<file path="config.mk">
export PLATFORM = asap7
export DESIGN_NAME = fa_bist
export DESIGN_NICKNAME = d
export VERILOG_FILES = /design/src/rtl/fa_bist_pkg.sv /design/src/rtl/fa_bist_fa.sv /design/src/rtl/fa_bist.sv
export SDC_FILE = /design/constraint.sdc
export NUM_CORES = 1
export LEC_CHECK = 0
export ABC_AREA = 1
export ABC_CLOCK_PERIOD_IN_PS = 260
export BUFFER_PORTS_ARGS = -buffer_cell BUFx4_ASAP7_75t_R
export CAP_MARGIN = 10
export CELL_PAD_IN_SITES_DETAIL_PLACEMENT = 1
export CELL_PAD_IN_SITES_GLOBAL_PLACEMENT = 1
export CORE_ASPECT_RATIO = 1.1
export CORE_MARGIN = 2.5
export CORE_UTILIZATION = 40
export CORNER = TC
export CTS_CLUSTER_SIZE = 40
export DETAILED_ROUTE_END_ITERATION = 6
export PLACE_DENSITY_LB_ADDON = 0.1
export SLEW_MARGIN = 15
export SYNTH_ARGS = -nofsm -noshare
export SYNTH_HDL_FRONTEND = slang
export SYNTH_SLANG_ARGS = --single-unit
</file>
<file path="constraint.sdc">
# times in ps, capacitances in fF
create_clock -name clk -period 260 [get_ports clk]
set_clock_uncertainty 15 [all_clocks]
set_input_delay 13 -clock clk [delete_from_list [all_inputs] [get_ports clk]]
set_output_delay 13 -clock clk [all_outputs]
set_load 5 [all_outputs]
</file>
<file path="src/rtl/fa_bist_pkg.sv">
// Shared types and constants for the full-adder BIST controller.
package fa_bist_pkg;
  typedef enum logic [1:0] {IDLE, RUN, DONE} state_t;
  localparam int NUM_VECTORS = 8;
  localparam int VEC_W       = $clog2(NUM_VECTORS);
  localparam int ERR_W       = 4;
endpackage

</file>
<file path="src/rtl/fa_bist_fa.sv">
// One-bit full adder; serves as the BIST golden model.
module fa (
  input  logic a,
  input  logic b,
  input  logic ci,
  output logic s,
  output logic co
);
  assign s  = a ^ b ^ ci;
  assign co = (a & b) | (ci & (a ^ b));
endmodule

</file>
<file path="src/rtl/fa_bist.sv">
// Exhaustive 8-vector BIST for an external full adder. Each vector dwells for
// SETTLE_CYCLES clocks and is checked on the edge that drives the next one.
module fa_bist
  import fa_bist_pkg::*;
#(
  parameter int SETTLE_CYCLES = 4
) (
  input  logic             clk,
  input  logic             rst,
  input  logic             start,
  output logic             a,
  output logic             b,
  output logic             c,
  input  logic             s,
  input  logic             co,
  output logic             busy,
  output logic             done,
  output logic             pass,
  output logic [ERR_W-1:0] err_cnt,
  output logic             fail_valid,
  output logic [VEC_W-1:0] first_fail_vec
);
  localparam int DW = 8;

  state_t           state_q, state_d;
  logic [VEC_W-1:0] v_q;
  logic [DW-1:0]    dwell_q;
  logic             g_s, g_co;
  logic             settled, last_chk, accept, mismatch;

  fa u_gold (.a(a), .b(b), .ci(c), .s(g_s), .co(g_co));

  assign {a, b, c}  = v_q;
  assign settled    = dwell_q == DW'(SETTLE_CYCLES - 1);
  assign last_chk   = (state_q == RUN) && settled && (v_q == VEC_W'(NUM_VECTORS - 1));
  // start is only honoured outside a running pass
  assign accept     = (state_q != RUN) && start;
  assign mismatch   = {co, s} != {g_co, g_s};

  always_ff @(posedge clk) begin
    if (rst) state_q <= IDLE;
    else     state_q <= state_d;
  end

  always_comb begin
    state_d = state_q;
    case (state_q)
      IDLE, DONE: if (start)    state_d = RUN;
      RUN:        if (last_chk) state_d = DONE;
      default:                  state_d = IDLE;
    endcase
  end

  always_comb begin
    busy = 1'b0;
    done = 1'b0;
    pass = 1'b0;
    case (state_q)
      RUN:  busy = 1'b1;
      DONE: begin
        done = 1'b1;
        pass = err_cnt == '0;
      end
      default: ;
    endcase
  end

  always_ff @(posedge clk) begin
    if (rst) begin
      v_q            <= '0;
      dwell_q        <= '0;
      err_cnt        <= '0;
      fail_valid     <= 1'b0;
      first_fail_vec <= '0;
    end else if (accept) begin
      v_q            <= '0;
      dwell_q        <= '0;
      err_cnt        <= '0;
      fail_valid     <= 1'b0;
      first_fail_vec <= '0;
    end else if (state_q == RUN) begin
      if (settled) begin
        dwell_q <= '0;
        if (mismatch) begin
          err_cnt <= err_cnt + 1'b1;
          if (!fail_valid) begin
            fail_valid     <= 1'b1;
            first_fail_vec <= v_q;
          end
        end
        // vector 7 stays on a,b,c through DONE
        if (!last_chk) v_q <= v_q + 1'b1;
      end else begin
        dwell_q <= dwell_q + 1'b1;
      end
    end
  end
endmodule

</file>
==> results of run 1 <==
## power by group through the flow
stage          Clock (mW)  Sequential, mW  Combinational (mW)
2_1_floorplan           0           0.101              0.0121
6_report           0.0450          0.0966              0.0167
5_1_grt            0.0493          0.0966              0.0177
3_5_place_dp            0           0.101              0.0149
3_3_place_gp            0           0.101              0.0147
4_1_cts            0.0463          0.0967              0.0163
## flip-flops by register name, summed over array words and instances, names as in the netlist
name and count:
dwell_q 8, err_cnt 4, first_fail_vec 3, v_q 3, state_q 2, fail_valid 1
## synth_stat cells (all sizes together), types with 2 or more instances
master,count,area (sq um)
AND2,5,0.437
AND3,5,0.437
AND4,2,0.204
AO21,7,0.612
AOI21,10,1.17
BUF,4,0.481
DFFHQN,21,6.12
INV,24,1.12
NAND2,16,1.40
NAND3,6,1.09
NOR2,12,1.28
OA21,4,0.408
OAI21,6,0.700
XNOR2,2,0.335
XOR2,5,0.831
## layer usage
| metal | global-route usage [%] | up-vias | wire [um] |
|---|---|---|---|
| M7 | 0 | - | 0 |
| M6 | 0 | 0 | 0 |
| M5 | 0.809 | 0 | 11 |
| M4 | 1.44 | 12 | 19 |
| M3 | 6.88 | 27 | 161 |
| M2 | 6.29 | 595 | 130 |
| M1 | - | 486 | - |
## worst max path at each step
stage | startpoint | endpoint | slack [ps]
4_1_cts | v_q[0]$_SDFFE_PP0P_ | first_fail_vec[1]$_SDFFE_PP0P_ | -0.2
5_1_grt | v_q[0]$_SDFFE_PP0P_ | first_fail_vec[0]$_SDFFE_PP0P_ | -8
3_5_place_dp | v_q[0]$_SDFFE_PP0P_ | first_fail_vec[1]$_SDFFE_PP0P_ | -8
2_1_floorplan | state_q[1]$_SDFFE_PP0P_ | dwell_q[2]$_SDFFE_PP0P_ | -1
3_3_place_gp | v_q[0]$_SDFFE_PP0P_ | first_fail_vec[1]$_SDFFE_PP0P_ | -3
6_report | v_q[0]$_SDFFE_PP0P_ | first_fail_vec[1]$_SDFFE_PP0P_ | 2
## tightest hold or removal path: stages
cell and delay (ps):
BUFx2 13, BUFx4 22, BUFx2 19, AOI21x1 8
BUFx2 17
## stage by stage
stage          total power [mW]  instance area [sq um]  utilization (%)  worst slack (ps)  hold WS, ps
6_report                  0.158                   21.9             54.9              1.68         10.7
5_1_grt                   0.164                   21.9             54.9             -7.61         9.41
4_1_cts                   0.159                   21.6             54.2            -0.173         9.54
3_5_place_dp              0.116                   20.9             52.3             -7.64         18.8
3_3_place_gp              0.116                   20.9             52.3             -3.11         18.2
2_1_floorplan             0.113                   17.1                -             -1.38        -7.29
## repair_timing
| action | in CTS | in global routing |
|---|---|---|
| pin swaps | 1 | 5 |
| gates cloned | 0 | 0 |
| endpoints found under the hold margin | 2 | 0 |
| setup buffers | 0 | 2 |
| gates resized for setup | 3 | 2 |
| setup endpoints to repair | 6 | 8 |
| hold buffers | 6 | 0 |
## kinds of logic after synthesis
kind of cell | after synthesis | share of synthesized area, %
AND/OR/NAND/NOR | 49 | 30.4
AO/OA/AOI/OAI | 28 | 17.6
buffers and inverters | 28 | 9.39
flip-flops | 21 | 35.8
XOR/XNOR | 7 | 6.83
## cell type report
class	count	share of cell area (%)
repair buffers	37	15.9
well taps	48	6.40
clock buffers	4	1.33
multi-input cells	84	43.0
inverters	24	5.26
flip-flops and latches	21	28.1
==> impl_metrics.csv, run 1 <==
group,metric,value,unit
status,status,"finished, final reports clean",
cts,clkSinkCount,21,
drt,via_count,1120,
power_and_ir_drop,powerDensity,7240,nW/um^2
setup_path,r2r_start,"v_q[0]$_SDFFE_PP0P_",
timing,setup_viol_count_final,0,
drt,antenna_left,0,
yosys,synth.distinct_cells,27,
floorplanning,core_area,39.9,sq um
timing,worst_pin_slew,69.3,ps
power_and_ir_drop,seqPwrFrac,61.0,%
setup_path,reg2reg_setup_slack,2,ps
yosys,ys_seq_elements,21,
timing,period_minus_slack,258,ps
setup_path,cp.arrival,280,ps
cts,tritoncts,"built",
timing,maxSlewViolCount,0,
power_and_ir_drop,ir_worst_vdd,1680,uV
setup_path,cp_max_fo,5,
floorplanning,die_y,11.9,um
power_and_ir_drop,clock_power_share,28.4,%
min_path,min-delay-start,"rst",
cts,cts_htree_levels,1,
min_path,worstHoldPathType,"in2reg",
power_and_ir_drop,p_sw_share,24.9,%
yosys,synth_flop_cell,"DFFHQNx1",
flow_run,maxCapViolations,0,
drt,wl_per_cell,1.48,um
placement,gp_congestion,0.479,
cts,cts.clk_slew.worst_paths,37,ps
setup_path,crit_path_end_kind,"register",
layout,diodes,0,
drt,wl,323,um
timing,hold_violations,0,
power_and_ir_drop,combPwrFrac,10.5,%
floorplanning,ios,19,
setup_path,crit_required,282,ps
placement,dpl.hpwl,275,um
grt,grt_first_pass_wirelength,559,um
setup_path,crit_top_cell,"AOI21x1",
timing,rsz0062_at_grt,"true",
drt,drt-pass1-iter-count,2,
yosys,yosysSeqAreaShare,35.8,%
setup_path,reg2regPathDepth,7,
floorplanning,die_area,133,sq um
layout,n_fill_cell,310,
drt,drtIter0Drc,7,
yosys,yosys_warnings,1,
yosys,syn-cell-area,17.1,sq um
grt,grt_start_max_net_pins,13,
grt,first_global_vias,1239,
drt,drc,0,
setup_path,path_class,"reg2reg",
timing,slew_headroom,78.3,%
drt,viasPerCell,5.14,
layout,final_common_cell,"DFFHQNx1",
timing,max_freq,3870,MHz
setup_path,path_delay_family,"flip-flops",
setup_path,cp_num_buf_inv,2,
layout,fin_nets,176,
setup_path,rr_endpoint,"first_fail_vec[1]$_SDFFE_PP0P_",
yosys,synthArstFlopShare,0,%
layout,multi_input_area,9.42,sq um
cts,root_buffer,"BUFx2",
yosys,synth_nets,138,
grt,overflow,0,
layout,final_cell_mix,"DFFHQNx1, INVx1, BUFx4",
cts,clk_latency,47,ps
placement,place_inst,206,
setup_path,path_cells,"XOR2x1, XNOR2x1, INVx2, AOI21x1, BUFx6f, NAND3x1, AOI21x1",
setup_path,slowest_delay,79,ps
timing,setup_tns,0,ps
setup_path,critical_path_depth,7,
setup_path,start_kind,"register",
min_path,holdPathEnd,"state_q[0]$_SDFFE_PP0P_",
layout,fin_cells,218,
layout,drive_above_1_share,41.2,%
placement,port_buffers,18,
cts,cts_buffer_depth,2,
layout,seqCellArea,6.15,sq um
grt,grtUsageTotal,3.20,%
yosys,synth.avg_cell_area,0.128,sq um
cts,numCtsBuffers,3,
yosys,synth_cells,133,
power_and_ir_drop,p_int,119,uW
floorplanning,die_width,11.2,um
min_path,holdPathStages,5,
power_and_ir_drop,switchingPower,39.4,uW
power_and_ir_drop,p_leak,21.8,nW
timing,period_share,99.4,%
floorplanning,fp-row-count,24,
layout,areaGrowthSynthToFinish,28.1,%
floorplanning,start_util,42.8,%
setup_path,slowest_stage,"DFFHQNx2",
Power figures use the tool's default switching activity.
==> inputs of run 2 (changes only) <==
- CELL_PAD_IN_SITES_DETAIL_PLACEMENT: 1 -> 0
==> run 2 against run 1 <==
Against the previous run:
- critical path depth is the same
- design area shrank 0.47%
- clock-buffer cell count is the same
- critical path type unchanged
- critical endpoint is now first_fail_vec[0]$_SDFFE_PP0P_
- largest cell class unchanged
==> impl_metrics.csv, run 2 (synthesized netlist as in run 1, its figures left out) <==
group,metric,value,unit
drt,drtIter0Drc,7,
setup_path,rr_endpoint,"first_fail_vec[0]$_SDFFE_PP0P_",
timing,slew_headroom,79.5,%
power_and_ir_drop,powerDensity,7280,nW/um^2
timing,rsz0062_at_grt,"true",
power_and_ir_drop,total_power,159,uW
setup_path,path_class,"reg2reg",
setup_path,reg2regPathDepth,7,
layout,top_regs,"dwell_q x8, err_cnt x4",
setup_path,crit_path_start,"v_q[0]$_SDFFE_PP0P_",
min_path,holdPathStages,5,
timing,whs,9.65,ps
floorplanning,die_area,133,sq um
power_and_ir_drop,ir_worst_vdd,1810,uV
status,status,"finished, final reports clean",
drt,drc,0,
timing,period_share,98.7,%
placement,place_area,20.9,sq um
cts,tritoncts,"built",
setup_path,cp_max_fo,5,
timing,period_minus_slack,257,ps
placement,gp_congestion,0.479,
timing,maxSlewViolCount,0,
cts,cts.clk_slew.worst_paths,37,ps
setup_path,crit_path_end_kind,"register",
layout,drive_above_1_share,40.2,%
grt,overflow,0,
cts,clkSinkCount,21,
timing,hold_violations,0,
setup_path,cp.arrival,279,ps
layout,largest_reg_flops,8,
drt,drt-pass1-iter-count,2,
layout,areaGrowthSynthToFinish,27.5,%
drt,wl_per_cell,1.37,um
floorplanning,ios,19,
floorplanning,die_y,11.9,um
cts,numCtsBuffers,3,
cts,root_buffer,"BUFx2",
drt,wl,298,um
min_path,worstHoldPathType,"in2reg",
setup_path,reg2reg_setup_slack,3,ps
layout,seqCellArea,6.15,sq um
placement,place_inst,206,
placement,port_buffers,18,
power_and_ir_drop,p_leak,21.5,nW
placement,dpl.hpwl,252,um
floorplanning,start_util,42.8,%
cts,clk_latency,48,ps
setup_path,crit_required,282,ps
floorplanning,die_width,11.2,um
layout,largest-register,"dwell_q",
flow_run,maxCapViolations,0,
timing,max_freq,3900,MHz
cts,cts_htree_levels,1,
layout,final_cell_mix,"INVx1, DFFHQNx1, BUFx4",
timing,setup_viol_count_final,0,
min_path,holdPathEnd,"state_q[0]$_SDFFE_PP0P_",
layout,fin_nets,175,
floorplanning,fp-row-count,24,
drt,antenna_left,0,
layout,multi_input_area,9.42,sq um
floorplanning,core_area,39.9,sq um
layout,design_area,21.8,sq um
layout,diodes,0,
grt,first_global_vias,1129,
grt,grtUsageTotal,2.98,%
grt,grt_first_pass_wirelength,511,um
grt,grt_start_max_net_pins,13,
drt,viasPerCell,5.07,
cts,cts_buffer_depth,2,
setup_path,r2r_start,"v_q[0]$_SDFFE_PP0P_",
min_path,min-delay-start,"rst",
timing,worst_pin_slew,65.7,ps
layout,fin_cells,217,
layout,n_fill_cell,233,
drt,via_count,1100,
setup_path,start_kind,"register",
[run 2: how the worst max path moves through the flow]
stage | to | slack [ps] | depth (start not counted)
2_1_floorplan | dwell_q[2]$_SDFFE_PP0P_ | -1 | 8
3_3_place_gp | first_fail_vec[1]$_SDFFE_PP0P_ | -3 | 7
3_5_place_dp | first_fail_vec[0]$_SDFFE_PP0P_ | -7 | 7
4_1_cts | err_cnt[1]$_SDFFE_PP0P_ | 0.8 | 8
5_1_grt | first_fail_vec[0]$_SDFFE_PP0P_ | -6 | 7
6_report | first_fail_vec[0]$_SDFFE_PP0P_ | 3 | 7
[run 2: layout make-up]
class	count	share of cell area, %
multi-input cells	84	43.2
inverters	24	5.22
clock buffers	4	1.34
flip-flops and latches	21	28.2
well taps	48	6.43
repair buffers	36	15.5
[run 2: metal layers]
layer / global-route usage, % / up-vias / routed length, um
M2: 5.86 / 571 / 119
M7: 0 / - / 0
M6: 0 / 0 / 0
M1: - / 484 / -
M5: 1.09 / 0 / 12
M4: 1.41 / 15 / 18
M3: 6.07 / 30 / 148
[run 2: through the flow]
stage,utilization (%),TNS [ps],worst slack [ps]
2_1_floorplan,-,-2.84,-1.38
3_3_place_gp,52.3,-12.8,-3.11
3_5_place_dp,52.3,-29.9,-6.52
4_1_cts,54.2,0,0.812
5_1_grt,54.6,-22.5,-6.10
6_report,54.6,0,3.47
[run 2: power by group]
group	leakage [nW]	internal, mW	switching [mW]
sequential	4.71	0.0957	0.000958
combinational	16.5	0.00755	0.00915
clock	0.273	0.0158	0.0296
total	21.5	0.119	0.0397
[run 2: critical path, cell delays in order, from the launching register on]
cell and delay (ps):
DFFHQNx2 78, XOR2x1 33, XNOR2x1 30, INVx2 10
AOI21x1 28, BUFx6f 28, NAND3x1 10, AOI21x1 13
[run 2: timing repair]
item,in CTS,in global routing
hold endpoints to repair,2,0
gates resized for setup,2,2
hold buffers,6,0
setup endpoints to repair,6,8
setup buffers,0,1
pin swaps,1,3
